**config.mk**
```make
export PLATFORM = asap7
export DESIGN_NAME = pipe_hazard_ctrl_flat
export DESIGN_NICKNAME = d
export VERILOG_FILES = /design/src/rtl/pipe_hazard_ctrl_pkg.sv /design/src/rtl/pipe_hazard_ctrl_if.sv /design/src/rtl/pipe_hazard_ctrl_raw_detect.sv /design/src/rtl/pipe_hazard_ctrl.sv /design/src/flat_wrapper.sv
export SDC_FILE = /design/constraint.sdc
export NUM_CORES = 1
export LEC_CHECK = 0
export ABC_AREA = 1
export BUFFER_PORTS_ARGS = -buffer_cell BUFx4_ASAP7_75t_R
export CORE_MARGIN = 1
export CORE_UTILIZATION = 52
export CORNER = WC
export DETAILED_ROUTE_END_ITERATION = 10
export GPL_ROUTABILITY_DRIVEN = 0
export PLACE_DENSITY = 0.79
export SETUP_SLACK_MARGIN = 5.0
export SLEW_MARGIN = 20
export SYNTH_ARGS = -nofsm -noshare
export SYNTH_HDL_FRONTEND = slang
export SYNTH_SLANG_ARGS = --single-unit
export TNS_END_PERCENT = 5
```
**constraint.sdc**
```tcl
# times in ps, capacitances in fF
create_clock -name Clk -period 486 [get_ports Clk]
set_input_delay 48.6 -clock Clk [delete_from_list [all_inputs] [get_ports Clk]]
set_output_delay 48.6 -clock Clk [all_outputs]
set_load 1 [all_outputs]
```
**src/rtl/pipe_hazard_ctrl_pkg.sv**
```systemverilog
// pipe_ctrl_pkg: shared types and constants for the PPCPU pipeline sequencer.
//   state_e    - sequencer states (INIT, RUN, DRAIN, HALTED)
//   REG_ZERO   - architectural zero register; never a dependency source
//   DRAIN_CYC  - cycles needed to empty Ex, Mem and Wr before halting
//   src_match  - one source-operand versus one in-flight-writer comparison
package pipe_ctrl_pkg;

    typedef enum logic [1:0] {
        INIT   = 2'd0,
        RUN    = 2'd1,
        DRAIN  = 2'd2,
        HALTED = 2'd3
    } state_e;

    localparam logic [4:0] REG_ZERO  = 5'd0;
    localparam int         DRAIN_CYC = 3;

    // True when an instruction reading 'src' depends on a writer of 'dst'.
    // Register 0 is hard-wired, so reading it never waits on anyone.
    function automatic logic src_match(input logic       used,
                                       input logic [4:0] src,
                                       input logic       wr,
                                       input logic [4:0] dst);
        return used && (src != REG_ZERO) && wr && (dst == src);
    endfunction

endpackage

```
**src/rtl/pipe_hazard_ctrl_if.sv**
```systemverilog
// pipe_hazard_ctrl_if: bundle between the PPCPU datapath and its sequencer.
//   master - datapath side: drives ID operands, writer tags, redirect, halt
//            request; receives enables, flushes, Halted and counters.
//   slave  - sequencer side (pipe_hazard_ctrl).
interface pipe_hazard_ctrl_if #(
    parameter int CNT_W = 16
);
    logic [4:0]       D_Rs;
    logic [4:0]       D_Rt;
    logic             D_UseRs;
    logic             D_UseRt;
    logic             E_RegWr;
    logic             M_RegWr;
    logic             W_RegWr;
    logic [4:0]       E_Rw;
    logic [4:0]       M_Rw;
    logic [4:0]       W_Rw;
    logic             M_PCSrc;
    logic             Halt_Req;
    logic             PC_En;
    logic             IFID_En;
    logic             IFID_Flush;
    logic             IDEx_Flush;
    logic             ExMem_Flush;
    logic             MemWr_Flush;
    logic             Halted;
    logic [CNT_W-1:0] Stall_Cnt;
    logic [CNT_W-1:0] Flush_Cnt;

    modport master (
        output D_Rs, D_Rt, D_UseRs, D_UseRt,
        output E_RegWr, M_RegWr, W_RegWr, E_Rw, M_Rw, W_Rw,
        output M_PCSrc, Halt_Req,
        input  PC_En, IFID_En, IFID_Flush, IDEx_Flush, ExMem_Flush, MemWr_Flush,
        input  Halted, Stall_Cnt, Flush_Cnt
    );

    modport slave (
        input  D_Rs, D_Rt, D_UseRs, D_UseRt,
        input  E_RegWr, M_RegWr, W_RegWr, E_Rw, M_Rw, W_Rw,
        input  M_PCSrc, Halt_Req,
        output PC_En, IFID_En, IFID_Flush, IDEx_Flush, ExMem_Flush, MemWr_Flush,
        output Halted, Stall_Cnt, Flush_Cnt
    );
endinterface

```
**src/rtl/pipe_hazard_ctrl_raw_detect.sv**
```systemverilog
// raw_detect: combinational read-after-write detector for the ID stage.
//   d_rs/d_rt, d_use_rs/d_use_rt - ID source registers and their use flags
//   e/m/w_reg_wr, e/m/w_rw       - in-flight writers and their destinations
//   hazard                       - ID must wait for an older writer
// Wr counts as a source: the register file is written at the end of the Wr
// cycle while ID reads it combinationally in that same cycle.
module raw_detect
    import pipe_ctrl_pkg::*;
(
    input  logic [4:0] d_rs,
    input  logic [4:0] d_rt,
    input  logic       d_use_rs,
    input  logic       d_use_rt,
    input  logic       e_reg_wr,
    input  logic       m_reg_wr,
    input  logic       w_reg_wr,
    input  logic [4:0] e_rw,
    input  logic [4:0] m_rw,
    input  logic [4:0] w_rw,
    output logic       hazard
);

    logic rs_hit_s;
    logic rt_hit_s;

    // Compare each source operand against all three older writers.
    always_comb begin
        rs_hit_s = 1'b0;
        rt_hit_s = 1'b0;
        rs_hit_s = src_match(d_use_rs, d_rs, e_reg_wr, e_rw) ||
                   src_match(d_use_rs, d_rs, m_reg_wr, m_rw) ||
                   src_match(d_use_rs, d_rs, w_reg_wr, w_rw);
        rt_hit_s = src_match(d_use_rt, d_rt, e_reg_wr, e_rw) ||
                   src_match(d_use_rt, d_rt, m_reg_wr, m_rw) ||
                   src_match(d_use_rt, d_rt, w_reg_wr, w_rw);
    end

    assign hazard = rs_hit_s | rt_hit_s;

endmodule

```
**src/rtl/pipe_hazard_ctrl.sv**
```systemverilog
// pipe_hazard_ctrl: sequencer for the five-stage PPCPU (no forwarding).
//   Clk   - rising-edge clock
//   Rst_n - asynchronous active-low reset
//   bus   - slave side of pipe_hazard_ctrl_if: ID operands, writer tags,
//           M_PCSrc, Halt_Req in; PC_En, IFID_En, four flushes, Halted,
//           Stall_Cnt, Flush_Cnt out.
// Holds bubbles for INIT_CYC cycles after reset, stalls IF/ID on RAW
// hazards, squashes three slots on a Mem redirect, and drains then freezes
// on a halt request. Control outputs are decoded from the registered state
// and the current inputs; state and counters change on the clock edge.
module pipe_hazard_ctrl
    import pipe_ctrl_pkg::*;
#(
    parameter int CNT_W    = 16,
    parameter int INIT_CYC = 4
) (
    input  logic                Clk,
    input  logic                Rst_n,
    pipe_hazard_ctrl_if.slave   bus
);

    localparam int               SEQ_W      = 8;
    localparam logic [SEQ_W-1:0] SEQ_ZERO   = SEQ_W'(0);
    localparam logic [SEQ_W-1:0] SEQ_ONE    = SEQ_W'(1);
    localparam logic [SEQ_W-1:0] INIT_LOAD  = SEQ_W'(INIT_CYC - 1);
    localparam logic [SEQ_W-1:0] DRAIN_LOAD = SEQ_W'(DRAIN_CYC);
    localparam logic [CNT_W-1:0] CNT_ZERO   = CNT_W'(0);
    localparam logic [CNT_W-1:0] CNT_ONE    = CNT_W'(1);
    localparam logic [CNT_W-1:0] CNT_MAX    = {CNT_W{1'b1}};

    state_e           state_r;
    state_e           state_nxt_s;
    logic [SEQ_W-1:0] seq_cnt_r;
    logic [SEQ_W-1:0] seq_cnt_nxt_s;
    logic [CNT_W-1:0] stall_cnt_r;
    logic [CNT_W-1:0] flush_cnt_r;

    logic hazard_s;
    logic stall_s;
    logic stall_inc_s;
    logic flush_inc_s;
    logic pc_en_s;
    logic ifid_en_s;
    logic ifid_flush_s;
    logic idex_flush_s;
    logic exmem_flush_s;
    logic memwr_flush_s;
    logic halted_s;

    raw_detect u_raw_detect (
        .d_rs     (bus.D_Rs),
        .d_rt     (bus.D_Rt),
        .d_use_rs (bus.D_UseRs),
        .d_use_rt (bus.D_UseRt),
        .e_reg_wr (bus.E_RegWr),
        .m_reg_wr (bus.M_RegWr),
        .w_reg_wr (bus.W_RegWr),
        .e_rw     (bus.E_Rw),
        .m_rw     (bus.M_Rw),
        .w_rw     (bus.W_Rw),
        .hazard   (hazard_s)
    );

    // A redirect outranks a hazard: the dependent instruction is squashed anyway.
    assign stall_s     = hazard_s & ~bus.M_PCSrc;
    assign stall_inc_s = (state_r == RUN) & stall_s;
    assign flush_inc_s = ((state_r == RUN) | (state_r == DRAIN)) & bus.M_PCSrc;

    // Next-state, sequencing counter and control decode.
    always_comb begin
        state_nxt_s   = state_r;
        seq_cnt_nxt_s = seq_cnt_r;
        pc_en_s       = 1'b0;
        ifid_en_s     = 1'b0;
        ifid_flush_s  = 1'b1;
        idex_flush_s  = 1'b1;
        exmem_flush_s = 1'b1;
        memwr_flush_s = 1'b1;
        halted_s      = 1'b0;
        case (state_r)
            INIT: begin
                if (seq_cnt_r == SEQ_ZERO) begin
                    state_nxt_s = RUN;
                end else begin
                    seq_cnt_nxt_s = seq_cnt_r - SEQ_ONE;
                end
            end
            RUN: begin
                ifid_flush_s  = 1'b0;
                idex_flush_s  = 1'b0;
                exmem_flush_s = 1'b0;
                memwr_flush_s = 1'b0;
                if (bus.M_PCSrc) begin
                    pc_en_s       = 1'b1;
                    ifid_en_s     = 1'b1;
                    ifid_flush_s  = 1'b1;
                    idex_flush_s  = 1'b1;
                    exmem_flush_s = 1'b1;
                end else if (hazard_s) begin
                    idex_flush_s = 1'b1;
                end else begin
                    pc_en_s   = 1'b1;
                    ifid_en_s = 1'b1;
                end
                if (bus.Halt_Req && !bus.M_PCSrc) begin
                    state_nxt_s   = DRAIN;
                    seq_cnt_nxt_s = DRAIN_LOAD;
                end else begin
                    state_nxt_s = RUN;
                end
            end
            DRAIN: begin
                // Fetch is closed; only instructions already past IF retire.
                idex_flush_s  = 1'b0;
                exmem_flush_s = 1'b0;
                memwr_flush_s = 1'b0;
                if (bus.M_PCSrc) begin
                    // Capture the target so the resume fetches the right path.
                    pc_en_s       = 1'b1;
                    ifid_en_s     = 1'b1;
                    idex_flush_s  = 1'b1;
                    exmem_flush_s = 1'b1;
                end else if (hazard_s) begin
                    idex_flush_s = 1'b1;
                end else begin
                    pc_en_s = 1'b0;
                end
                // Count down only on cycles where something actually advanced;
                // the cycle that decrements to zero is the last drain cycle.
                if (stall_s) begin
                    seq_cnt_nxt_s = seq_cnt_r;
                end else if (seq_cnt_r <= SEQ_ONE) begin
                    seq_cnt_nxt_s = SEQ_ZERO;
                    state_nxt_s   = HALTED;
                end else begin
                    seq_cnt_nxt_s = seq_cnt_r - SEQ_ONE;
                end
            end
            HALTED: begin
                halted_s = 1'b1;
                if (!bus.Halt_Req) begin
                    state_nxt_s = RUN;
                end else begin
                    state_nxt_s = HALTED;
                end
            end
            default: begin
                state_nxt_s   = INIT;
                seq_cnt_nxt_s = INIT_LOAD;
            end
        endcase
    end

    // State and sequencing counter register.
    always_ff @(posedge Clk or negedge Rst_n) begin
        if (!Rst_n) begin
            state_r   <= INIT;
            seq_cnt_r <= INIT_LOAD;
        end else begin
            state_r   <= state_nxt_s;
            seq_cnt_r <= seq_cnt_nxt_s;
        end
    end

    // Saturating performance counters; only reset clears them.
    always_ff @(posedge Clk or negedge Rst_n) begin
        if (!Rst_n) begin
            stall_cnt_r <= CNT_ZERO;
            flush_cnt_r <= CNT_ZERO;
        end else begin
            if (stall_inc_s && (stall_cnt_r != CNT_MAX)) begin
                stall_cnt_r <= stall_cnt_r + CNT_ONE;
            end else begin
                stall_cnt_r <= stall_cnt_r;
            end
            if (flush_inc_s && (flush_cnt_r != CNT_MAX)) begin
                flush_cnt_r <= flush_cnt_r + CNT_ONE;
            end else begin
                flush_cnt_r <= flush_cnt_r;
            end
        end
    end

    assign bus.PC_En       = pc_en_s;
    assign bus.IFID_En     = ifid_en_s;
    assign bus.IFID_Flush  = ifid_flush_s;
    assign bus.IDEx_Flush  = idex_flush_s;
    assign bus.ExMem_Flush = exmem_flush_s;
    assign bus.MemWr_Flush = memwr_flush_s;
    assign bus.Halted      = halted_s;
    assign bus.Stall_Cnt   = stall_cnt_r;
    assign bus.Flush_Cnt   = flush_cnt_r;

endmodule

```
**src/flat_wrapper.sv**
```systemverilog
// flat-port wrapper written by rule: the top's interface ports become plain ports
module pipe_hazard_ctrl_flat import pipe_ctrl_pkg::*;
#(
    parameter int CNT_W    = 16,
    parameter int INIT_CYC = 4
)
  (Clk, Rst_n, bus_D_Rs, bus_D_Rt, bus_D_UseRs, bus_D_UseRt, bus_E_RegWr, bus_M_RegWr, bus_W_RegWr, bus_E_Rw, bus_M_Rw, bus_W_Rw, bus_M_PCSrc, bus_Halt_Req, bus_PC_En, bus_IFID_En, bus_IFID_Flush, bus_IDEx_Flush, bus_ExMem_Flush, bus_MemWr_Flush, bus_Halted, bus_Stall_Cnt, bus_Flush_Cnt);
  pipe_hazard_ctrl_if #(.CNT_W(CNT_W)) bus_i ();
  input  logic Clk;
  input  logic Rst_n;
  input wire logic [$bits(bus_i.D_Rs)-1:0] bus_D_Rs;
  input wire logic [$bits(bus_i.D_Rt)-1:0] bus_D_Rt;
  input wire logic [$bits(bus_i.D_UseRs)-1:0] bus_D_UseRs;
  input wire logic [$bits(bus_i.D_UseRt)-1:0] bus_D_UseRt;
  input wire logic [$bits(bus_i.E_RegWr)-1:0] bus_E_RegWr;
  input wire logic [$bits(bus_i.M_RegWr)-1:0] bus_M_RegWr;
  input wire logic [$bits(bus_i.W_RegWr)-1:0] bus_W_RegWr;
  input wire logic [$bits(bus_i.E_Rw)-1:0] bus_E_Rw;
  input wire logic [$bits(bus_i.M_Rw)-1:0] bus_M_Rw;
  input wire logic [$bits(bus_i.W_Rw)-1:0] bus_W_Rw;
  input wire logic [$bits(bus_i.M_PCSrc)-1:0] bus_M_PCSrc;
  input wire logic [$bits(bus_i.Halt_Req)-1:0] bus_Halt_Req;
  output wire logic [$bits(bus_i.PC_En)-1:0] bus_PC_En;
  output wire logic [$bits(bus_i.IFID_En)-1:0] bus_IFID_En;
  output wire logic [$bits(bus_i.IFID_Flush)-1:0] bus_IFID_Flush;
  output wire logic [$bits(bus_i.IDEx_Flush)-1:0] bus_IDEx_Flush;
  output wire logic [$bits(bus_i.ExMem_Flush)-1:0] bus_ExMem_Flush;
  output wire logic [$bits(bus_i.MemWr_Flush)-1:0] bus_MemWr_Flush;
  output wire logic [$bits(bus_i.Halted)-1:0] bus_Halted;
  output wire logic [$bits(bus_i.Stall_Cnt)-1:0] bus_Stall_Cnt;
  output wire logic [$bits(bus_i.Flush_Cnt)-1:0] bus_Flush_Cnt;
  assign bus_i.D_Rs = bus_D_Rs;
  assign bus_i.D_Rt = bus_D_Rt;
  assign bus_i.D_UseRs = bus_D_UseRs;
  assign bus_i.D_UseRt = bus_D_UseRt;
  assign bus_i.E_RegWr = bus_E_RegWr;
  assign bus_i.M_RegWr = bus_M_RegWr;
  assign bus_i.W_RegWr = bus_W_RegWr;
  assign bus_i.E_Rw = bus_E_Rw;
  assign bus_i.M_Rw = bus_M_Rw;
  assign bus_i.W_Rw = bus_W_Rw;
  assign bus_i.M_PCSrc = bus_M_PCSrc;
  assign bus_i.Halt_Req = bus_Halt_Req;
  assign bus_PC_En = bus_i.PC_En;
  assign bus_IFID_En = bus_i.IFID_En;
  assign bus_IFID_Flush = bus_i.IFID_Flush;
  assign bus_IDEx_Flush = bus_i.IDEx_Flush;
  assign bus_ExMem_Flush = bus_i.ExMem_Flush;
  assign bus_MemWr_Flush = bus_i.MemWr_Flush;
  assign bus_Halted = bus_i.Halted;
  assign bus_Stall_Cnt = bus_i.Stall_Cnt;
  assign bus_Flush_Cnt = bus_i.Flush_Cnt;
  pipe_hazard_ctrl #(.CNT_W(CNT_W), .INIT_CYC(INIT_CYC)) u_core (.Clk(Clk), .Rst_n(Rst_n), .bus(bus_i));
endmodule
```
**After elaboration in Yosys (flattened, before gate mapping)**

Index checks and enable logic that the tools add are counted.

- Input port bits: 34
- Output and inout port bits: 39
- Bits in registers: 42

- Add/subtract/negate cells: 3
- Equal/unequal tests: 16
- Reduce and logical (&&, ||, !) cells: 30
- Order comparisons: 1
- Mux-type cells: 22
- Bitwise logic cells: 6

Operators by type and width:

| kind | number |
|---|---|
| 16-bit by 1-bit adder with 16-bit output (second input constant) | 2 |
| 8-bit two-way mux | 4 |
| 16-bit inequality test (second input constant) | 2 |
| 5-bit == test | 6 |
| 8-bit case mux with 3 select lines | 1 |
| 1-bit logical AND | 17 |
| 1-bit two-way mux | 10 |
| 2-bit two-way mux | 5 |
| 5-bit nonzero test | 2 |
| 8-bit by 1-bit less-or-equal comparator with 1-bit output (second input constant) | 1 |
| 8-bit logical NOT | 1 |
| 2-bit inequality test (second input constant) | 4 |
| 2-bit case mux with 4 select lines | 1 |
| 8-bit by 1-bit subtractor with 8-bit output (second input constant) | 1 |
| 2-bit == test (second input constant) | 2 |
| 1-bit logical OR | 4 |
| 4-bit AND reduction | 1 |
| 1-bit bitwise AND | 3 |
| 3-bit AND reduction | 1 |
| 3-bit nonzero test | 1 |
| 2-bit by 1-bit == test with 1-bit output (second input constant) | 1 |
| 2-bit logical NOT | 1 |
| 2-bit by 1-bit inequality test with 1-bit output (second input constant) | 1 |
| 1-bit OR | 2 |
| other kinds (4) | 4 |

**Depth between registers and ports, before layout**

Gate-level depths: netlist of run 1.

- Word-level depth: 10
- Gate-level depth with buffers: 11

**Hierarchy**

Synthesis of run 1 repeated with hierarchy kept, for this count alone.

- Cells, all modules: 390
- Area total of the unflattened synthesis: 52.911 µm²

By module, submodules not included:

| module | area an instance (µm²) | times used | cells an instance |
|---|---|---|---|
| pipe_hazard_ctrl | 44.294 | 1 | 325 |
| raw_detect | 8.617 | 1 | 65 |

**Worst setup path after synthesis of run 1**

OpenSTA, ideal clock, no wires.

- Path type: register to register
- Start point: reg u_core.stall_cnt_r[1] (netlist: u_core.bus.Stall_Cnt[1])
- End point: reg u_core.stall_cnt_r[1] (netlist: u_core.bus.Stall_Cnt[1])
- Stages on the path, launching flop included: 10
- Period minus slack after synthesis: 471.2 ps
- Path slack: 14.8 ps
- Data arrival time: 430.9 ps
- Buffers on the path: 1
- Cell sequence: DFFASRHQNx1 -> NOR2x2 -> NAND3x2 -> NOR3x2 -> NAND3x2 -> NOR2x2 -> NAND3x2 -> BUFx4f -> NAND3x1 -> OAI21x1

- Longest elaborated chain between the ends: 2
- Elaborated cells on any way between the ends: 3

Ends and longest elaborated chain:

| element | RTL line | RTL |
|---|---|---|
| start: declaration | pipe_hazard_ctrl.sv:35 | `logic [CNT_W-1:0] stall_cnt_r;` |
| start signal: assignment | pipe_hazard_ctrl.sv:172 | `stall_cnt_r <= stall_cnt_r + CNT_ONE;` |
| start signal: assignment | pipe_hazard_ctrl.sv:174 | `stall_cnt_r <= stall_cnt_r;` |
| branches (longest 2 deep; another with 16-bit by 1-bit adder with 16-bit output) | -- |  |

Several ways; the timed one is not identified.
A chain may end at the register's enable or synchronous reset.

**Worst setup path after layout of run 1**

- Start point: reg u_core.flush_cnt_r[0] (netlist: u_core.bus.Flush_Cnt[0])
- End point: reg u_core.flush_cnt_r[11] (netlist: u_core.bus.Flush_Cnt[11])

- Longest elaborated chain between the ends: 2
- Elaborated cells on any way between the ends: 3

Ends and longest elaborated chain:

| element | RTL line | RTL |
|---|---|---|
| start: declaration | pipe_hazard_ctrl.sv:36 | `logic [CNT_W-1:0] flush_cnt_r;` |
| start signal: assignment | pipe_hazard_ctrl.sv:177 | `flush_cnt_r <= flush_cnt_r + CNT_ONE;` |
| start signal: assignment | pipe_hazard_ctrl.sv:179 | `flush_cnt_r <= flush_cnt_r;` |
| branches (longest 2 deep; another with 16-bit by 1-bit adder with 16-bit output) | -- |  |

Several ways; the timed one is not identified.

==> results.cfg, run 1 <==
[drt]
viasPerCell = 5.96
drcViolationCount = 0
routed_wirelength_um = 967
dr_total_vias = 3700
dr.pass1.iters = 2
ant_nets = 0
routedWlPerCell_um = 1.56
drt_iter0_drc = 28

[worst_setup_path]
path_max_fanout = 18
cp_top_family = simple AND/OR/NAND/NOR gates
cp_data_arrival_time_ps = 522
startpoint_type = register
reg2regPathDepth = 8
cp.required_ps = 539
criticalPathCategory = register to register
path_cells = NOR2x1 > AND3x2 > AND4x2 > AND3x4 > AOI21x1 > BUFx6f > AND2x2 > NOR2x1
r2r_start = u_core.bus.Flush_Cnt[0]
worst-path-buf-inv = 1
crit_path_top_delay_cell = DFFASRHQNx1
crit_start = u_core.bus.Flush_Cnt[0]
worstSetupEndpointType = register
max_stage_delay_ps = 120
cp.depth = 8
cpMostUsedCell = NOR2x1

[grt]
grt_pass1_vias = 3648
grt_pass1_wl_mm = 1.64
overflow = 0
grt_max_degree = 43
grt.total_usage_pct = 8.14

[finish]
layout-drive-gt1-share_pct = 39.4
area_growth_pct = 20.4
fill_cells = 595
final_nets = 578
antennaDiodeCount = 0

[floorplan]
die_area_um2 = 156
core_region_area_um2 = 107
die_h_um = 12.5
num_rows = 38
num_io_pins = 73
start_util_pct = 53.4
die_w_um = 12.5

[timing]
worstMarginPinSlew_ps = 165
rsz0062_at_grt = yes
timing.final.crit_share_pct = 96.4
slew_violations = 0
period_needed_ps = 468
fin_skew_ps = 10.6
max_freq_ghz = 2.14
setup_viol = 0
finalHoldViolations = 0
slew_headroom_pct = 48.4
setup_slack_ps = 17.7
final.setup.tns_ps = 0

[synthesis]
synthTopCellsByArea = DFFASRHQNx1, XOR2x2, NAND2x1
syn-mean-instance-area_um2 = 0.136
yosys_warnings = 1
synth-xor-area-share_pct = 19.8
yosysMostFrequentCell = NAND2x1
synthSimpleGateAreaFrac_pct = 31.6
async_reset_ff_share_pct = 100
syn_area_um2 = 57.4
syn_inst = 422
synth_comb_area_leader = simple AND/OR/NAND/NOR gates
synth.top_cell.area_share_pct = 27.8
yosys.cell_types.count = 37
synth_area_leader_cell = DFFASRHQNx1
seq_area_frac_synth_pct = 27.8
synthAdderAreaFrac_pct = 0
ys.flop_type = DFFASRHQNx1
synth_compound_gate_area_share_pct = 11.4
yosys-top-cells-count = NAND2x1, INVx1, XOR2x2, DFFASRHQNx1, NOR2x1
ys_ff_latch = 42

[clock_network]
clockRootBuffer = BUFx2
insertion_delay_ps = 83
cts_tree = built
cts.htree.levels = 2
cts_max_path_buffers = 2
cts-buffers-inserted = 5
clock_sinks = 42
clkSlewWorstSetupHoldPaths_ps = 60

[place]
portBuffers = 72
dpl.hpwl_um = 792
place_ws_ps = 15.5

[job]
maxCapViolations = 0

[outcome]
status = finished clean

[pwr]
static-leakage-power_nw = 701
vdd_drop_max_uv = 4830
cellPowerDensity_nw_per_um2 = 8110

[hold_path]
hold_path_class = input pin to asynchronous set/reset pin
-- area by class of cell --
cell class	instances	area [um2]	area share, %
Clock buffer	8	0.816	1.18
Sequential cell	42	15.9	23.1
Multi-Input combinational cell	295	36.0	52.1
Inverter	67	3.22	4.67
Tie cell	42	1.84	2.66
Timing Repair Buffer	91	9.08	13.2
Tap cell	76	2.22	3.21
-- worst reg2reg max path, stage delays in order (launching register included) --
cell and delay [ps]:
DFFASRHQNx1 120, NOR2x1 29, AND3x2 54, AND4x2 66, AND3x4 48, AOI21x1 18, BUFx6f 42, AND2x2 45
NOR2x1 17
-- power breakdown --
group | total, W | switching [W] | internal [W]
clock network | 0.0000478 | 0.0000258 | 0.0000219
logic | 0.000355 | 0.000172 | 0.000183
registers | 0.000157 | 0.0000327 | 0.000125
total | 0.000560 | 0.000230 | 0.000330
-- layer usage --
| metal | track usage, % | wire length [um] |
|---|---|---|
| M2 | 17.5 | 350 |
| M3 | 17.1 | 496 |
| M4 | 2.57 | 80 |
| M5 | 2.44 | 39 |
| M6 | 0 | 0 |
| M7 | 0 | 0 |
-- cell usage in the layout, fill, tap and decap left out, types with 3 or more instances in the layout --
cell          n
NOR3x1        7
NAND2x1      56
AND3x2        3
BUFx4        72
XNOR2x2      18
XNOR2x1       3
XOR2x2       44
AOI21x1      16
INVx3         4
BUFx6f        4
NOR2x2        7
NAND3x1      21
NOR2x1       39
AO21x1       12
OAI21x1      22
AND3x1       10
INVx1        51
NAND3x2       3
INVx2        12
BUFx2        19
DFFASRHQNx1  42
AND2x2       12
XOR2x1        5
OA21x2        6
TIEHIx1      42
-- registers in the layout, indices dropped and copies added (netlist names) --
register              flops
u_core.seq_cnt_r          8
u_core.bus.Stall_Cnt     16
u_core.state_r            2
u_core.bus.Flush_Cnt     16
-- path summary, 6_finish.rpt --
kind / endpoint / slack [ps]
max in group asynchronous: u_core.seq_cnt_r[0] / 382
min in group Clk: u_core.state_r[0] / 13
hold reg to reg: u_core.bus.Flush_Cnt[4] / 82
hold / removal: u_core.bus.Flush_Cnt[7] / 3
setup reg to reg: u_core.bus.Flush_Cnt[11] / 18
setup / recovery: u_core.bus.Flush_Cnt[11] / 18
-- what timing repair did --
action,in CTS,in global routing
pin swaps,0,2
hold buffers,2,0
endpoints found under the hold margin,41,0
gates resized for setup,0,7
setup buffers,2,5
setup endpoints to repair,4,20
-- cell families (layout without fill, tap and decap cells) --
logic type                count (synthesis)  in the layout
other                                     1             42
and+or+nand+nor                         166            166
xor gates and xnor gates                 70             70
buffers and inverters                    84            166
DFF                                      42             42
AOI/OAI and AO/OA                        59             59
-- metrics by stage --
| stage | area, um2 | hold WS [ps] | total power (W) | utilization, % | std cells |
|---|---|---|---|---|---|
| 2_1_floorplan | 59.2 | 5.76 | 0.000416 | - | 463 |
| 3_3_place_gp | 67.4 | 82.3 | 0.000502 | 62.7 | 604 |
| 3_5_place_dp | 67.4 | 83.0 | 0.000507 | 62.7 | 604 |
| 4_1_cts | 68.6 | 8.09 | 0.000558 | 63.8 | 616 |
| 5_1_grt | 69.1 | 3.57 | 0.000585 | 64.3 | 621 |
| 6_report | 69.1 | 2.62 | 0.000560 | 64.3 | 621 |
Note: power is estimated with default switching activity, not from simulation.
==> run 2: changes to the inputs <==
--- a/config.mk
+++ b/config.mk
@@ -8,11 +8,10 @@
 export ABC_AREA = 1
 export BUFFER_PORTS_ARGS = -buffer_cell BUFx4_ASAP7_75t_R
 export CORE_MARGIN = 1
-export CORE_UTILIZATION = 52
+export CORE_UTILIZATION = 30
 export CORNER = WC
 export DETAILED_ROUTE_END_ITERATION = 10
 export GPL_ROUTABILITY_DRIVEN = 0
-export PLACE_DENSITY = 0.79
 export SETUP_SLACK_MARGIN = 5.0
 export SLEW_MARGIN = 20
 export SYNTH_ARGS = -nofsm -noshare
==> run 2 against run 1 <==
- combinational power hardly changed
- critical endpoint is now bus_IDEx_Flush
- utilization is 27 points lower
- routed wire length is 8.8% higher
- die area is 60% higher
- total power is 0.91% lower
- flip-flop and latch count stayed put
- sequential share of layout area is 0.16 points lower
- sequential power hardly changed
- register-to-register slack better by 3 ps
- largest power group unchanged
- via count is 0.92% lower
==> results.cfg, run 2 (synthesized netlist as in run 1, its figures left out) <==
[pwr]
fin_total_pwr_w = 0.000555
cellPowerDensity_nw_per_um2 = 7980
static-leakage-power_nw = 694
vdd_drop_max_uv = 1920

[timing]
worstMarginPinSlew_ps = 166
timing.final.crit_share_pct = 96.1
period_needed_ps = 467
slew_headroom_pct = 48.3
setup_viol = 0
slew_violations = 0
final.setup.tns_ps = 0
max_freq_ghz = 2.14
rsz0062_at_grt = yes
fin_skew_ps = 5.22
finalHoldViolations = 0

[worst_setup_path]
startpoint_type = register
reg2regPathDepth = 11
path_max_fanout = 5
crit_start = u_core.state_r[0]
cp.required_ps = 437
r2r_end = u_core.seq_cnt_r[6]
r2r_setup_slack_ps = 20
worstSetupEndpointType = output port
cp_data_arrival_time_ps = 418
r2r_start = u_core.seq_cnt_r[0]
criticalPathCategory = register to output port

[outcome]
status = finished clean

[grt]
grt_pass1_wl_mm = 1.75
overflow = 0
grt_pass1_vias = 3660
grt.total_usage_pct = 5.37
grt_max_degree = 43

[finish]
stdcell_area_um2 = 69.6
layout_commonest_cell = BUFx4
antennaDiodeCount = 0
final_nets = 580
fin_cells = 646
layout-drive-gt1-share_pct = 39.4
fill_cells = 928
area_growth_pct = 21.3
final_cell_mix = BUFx4, NAND2x1, INVx1, XOR2x2

[clock_network]
insertion_delay_ps = 81
cts_max_path_buffers = 2
cts-buffers-inserted = 5
clock_sinks = 42
clkSlewWorstSetupHoldPaths_ps = 35
cts.htree.levels = 2
cts_tree = built
clockRootBuffer = BUFx4

[drt]
drt_iter0_drc = 55
dr.pass1.iters = 4
drcViolationCount = 0
wl_m3_um = 538
wl_m4_um = 75
routed_wirelength_mm = 1.05
ant_nets = 0
routedWlPerCell_um = 1.63
wl_m2_um = 408
viasPerCell = 5.67
dr_total_vias = 3666

[place]
postPlaceCellArea_um2 = 68.3
placed_cells = 631
dpl.hpwl_um = 875
portBuffers = 72

[hold_path]
hp-start = bus_Halt_Req
whs_path_depth = 2
holdPathEnd = u_core.state_r[1]
hold_path_class = input pin to register

[floorplan]
start_util_pct = 30.9
num_rows = 50
die_h_um = 15.8
core_region_area_um2 = 186
die_w_um = 15.8
die_area_um2 = 250
num_io_pins = 73

[job]
maxCapViolations = 0
[run 2: changes by cell type in the layout (fill, tap and decap cells not counted), sizes merged]
cell | previous run | this run
BUF | 99 | 100
[run 2: per-layer routing]
metal / up-vias / share of wire (%) / GRT usage (%)
M7: - / 0 / 0
M6: 0 / 0 / 0
M5: 0 / 2.9 / 1.27
M4: 34 / 7.1 / 1.70
M3: 133 / 51 / 11.2
M2: 2015 / 39 / 11.9
M1: 1484 / - / -
[run 2: metrics by stage]
step	util [%]	hold WS, ps	setup WS [ps]
finish	37.4	7.74	18.9
global placement	36.7	83.5	25.3
global route	37.4	2.33	0.677
floorplan	-	5.76	14.8
CTS	37.3	5.17	9.29
detailed placement	36.7	83.0	17.6
[run 2: worst max-delay path by stage]
stage | endpoint | slack, ps | cells past startpoint
floorplan | u_core.bus.Stall_Cnt[1] | 15 | 9
global placement | u_core.bus.Stall_Cnt[5] | 25 | 9
detailed placement | u_core.bus.Stall_Cnt[12] | 18 | 9
CTS | bus_IDEx_Flush | 9 | 6
global route | bus_IDEx_Flush | 0.7 | 6
finish | bus_IDEx_Flush | 19 | 6
[run 2: timing repair]
item / CTS / global route
pin swaps: 0 / 1
hold buffers: 1 / 0
setup buffers: 3 / 4
hold endpoints to repair: 40 / 0
endpoints found under the setup margin: 3 / 15
resized for setup: 2 / 0
[run 2: critical path, stage by stage, from the launching register on]
cell and delay (ps):
DFFASRHQNx1 111, BUFx3 43, NOR2x2 27, INVx2 20, AO21x1 41, OR3x1 51
BUFx4 43
[run 2: layout make-up]
class | instances | area [um2] | area share, %
tie | 42 | 1.84 | 2.64
tap | 100 | 2.92 | 4.19
sequential | 42 | 15.9 | 22.9
inverter | 67 | 3.19 | 4.59
clock buffer | 7 | 0.656 | 0.943
multi-input combinational | 295 | 36.0 | 51.7
timing repair buffer | 93 | 9.07 | 13.0
[run 2: power breakdown]
part	switching (W)	internal [W]	leakage, nW	total (W)
Combinational	0.000173	0.000182	578	0.000356
Sequential	0.0000314	0.000125	105	0.000156
Clock	0.0000251	0.0000177	10.1	0.0000428
Total	0.000230	0.000325	694	0.000555
==> run 3: changes to the inputs <==
==> constraint.sdc (replaced) <==
# times in ps, capacitances in fF
create_clock -name Clk -period 497 [get_ports Clk]
set_input_delay 49.7 -clock Clk [delete_from_list [all_inputs] [get_ports Clk]]
set_output_delay 49.7 -clock Clk [all_outputs]
set_load 1 [all_outputs]
==> run 3 against run 2 <==
- routed wire length grew 1.2%
- setup slack gained 5.4 ps
- first-iteration DRC count grew 47%
- clock skew grew 0.56 ps
- sequential share of layout area shrank 0.18 points
- total power shrank 1.1%
- critical path depth grew 1
- sequential power is essentially flat
- clock power shrank 3%
- hold slack gained 2.3 ps
- die area is the same
- final area grew 0.80%
==> results.cfg, run 3 (synthesized netlist as in run 1, its figures left out) <==
[floorplan]
die_area_um2 = 250
die_w_um = 15.8
num_io_pins = 73
core_region_area_um2 = 186
num_rows = 50
start_util_pct = 30.9
die_h_um = 15.8

[timing]
worstMarginPinSlew_ps = 177
finalHoldViolations = 0
final.setup.tns_ps = 0
rsz0062_at_grt = no
setup_viol = 0
fin_skew_ps = 5.78
setup_slack_ps = 24.4
slew_violations = 0
max_freq_ghz = 2.12
slew_headroom_pct = 44.7
timing.final.crit_share_pct = 95.1
period_needed_ps = 473

[clock_network]
cts_tree = built
clock_sinks = 42
cts-buffers-inserted = 5
insertion_delay_ps = 81
clkSlewWorstSetupHoldPaths_ps = 34
clockRootBuffer = BUFx4
cts_max_path_buffers = 2
cts.htree.levels = 2

[finish]
layout-drive-gt1-share_pct = 40.0
fin_util_pct = 37.7
area_growth_pct = 22.2
final_nets = 586
stdcell_area_um2 = 70.1
layout_commonest_cell = BUFx4
final_cell_mix = BUFx4, NAND2x1, INVx1, XOR2x2
antennaDiodeCount = 0

[pwr]
cellPowerDensity_nw_per_um2 = 7830
static-leakage-power_nw = 705
fin_total_pwr_w = 0.000549
vdd_drop_max_uv = 2030

[worst_setup_path]
cp.required_ps = 447
criticalPathCategory = register to output port
startpoint_type = register
path_max_fanout = 3
worstSetupEndpointType = output port
cp_data_arrival_time_ps = 423
reg2regPathDepth = 11

[grt]
grt.total_usage_pct = 5.37
grt_max_degree = 43
grt_pass1_wl_mm = 1.74
overflow = 0
grt_pass1_vias = 3745

[drt]
dr_total_vias = 3741
dr.pass1.iters = 2
routedWlPerCell_um = 1.63
ant_nets = 0
wl_m2_um = 418
routed_wirelength_mm = 1.07
wl_m3_um = 542
wl_m4_um = 72
drt_iter0_drc = 81
drcViolationCount = 0
highest_layer = M5
viasPerCell = 5.74

[hold_path]
whs_path_depth = 2
hold_path_class = input pin to register

[outcome]
status = finished clean

[place]
portBuffers = 72
place_ws_ps = 16.3
dpl.hpwl_um = 878
postPlaceCellArea_um2 = 68.8

[job]
maxCapViolations = 0
## run 3: cell types whose count changed in the layout (fill, tap and decap cells not counted), sizes merged
cell  change
BUF       +6
## run 3: what timing repair did
item                                    4_1_cts  5_1_grt
gates resized for setup                       2        4
setup buffers                                 3        3
cloned                                        0        0
pin swaps                                     1        2
endpoints found under the hold margin        23        0
endpoints found under the setup margin        1       15
hold buffers                                  1        0
## run 3: layout make-up
class	instances	area (um2)
Timing Repair Buffer	99	9.62
Sequential cell	42	15.9
Multi-Input combinational cell	295	36.0
Clock buffer	7	0.656
Inverter	67	3.19
Fill cell	920	116
Tap cell	100	2.92
Tie cell	42	1.84
## run 3: layer usage
metal | up-vias | global-route usage [%]
M2 | 2094 | 11.4
M3 | 118 | 11.4
M5 | 0 | 1.42
M7 | - | 0
M4 | 34 | 1.72
M6 | 0 | 0
M1 | 1495 | -
## run 3: metrics by stage
step | hold slack (ps) | instances
6_report | 10.0 | 652
4_1_cts | 8.33 | 649
3_3_place_gp | 81.3 | 638
2_1_floorplan | 6.86 | 463
3_5_place_dp | 82.6 | 638
5_1_grt | 5.15 | 652
## run 3: worst paths after layout
check | end | slack, ps | start
hold / removal | u_core.state_r[1] | 10 | bus_Halt_Req
max in group asynchronous | u_core.seq_cnt_r[0] | 393 | Rst_n
setup / recovery | bus_IDEx_Flush | 24 | u_core.state_r[1]
min in group asynchronous | u_core.bus.Flush_Cnt[9] | 16 | Rst_n
setup reg to reg | u_core.seq_cnt_r[4] | 31 | u_core.seq_cnt_r[0]
hold reg to reg | u_core.bus.Stall_Cnt[11] | 81 | u_core.bus.Stall_Cnt[11]
## run 3: worst max-delay path, stage by stage (launching register included)
cell and delay [ps]:
DFFASRHQNx1 110, BUFx3 44, NOR2x2 23, BUFx6f 29, INVx2 11, AO21x1 35, OR3x1 47, BUFx4 43
## run 3: where the power goes
part	switching, W	internal [W]	leakage [nW]
Sequential	0.0000313	0.000122	105
Combinational	0.000170	0.000184	590
Clock	0.0000243	0.0000173	10.1
Total	0.000225	0.000323	705
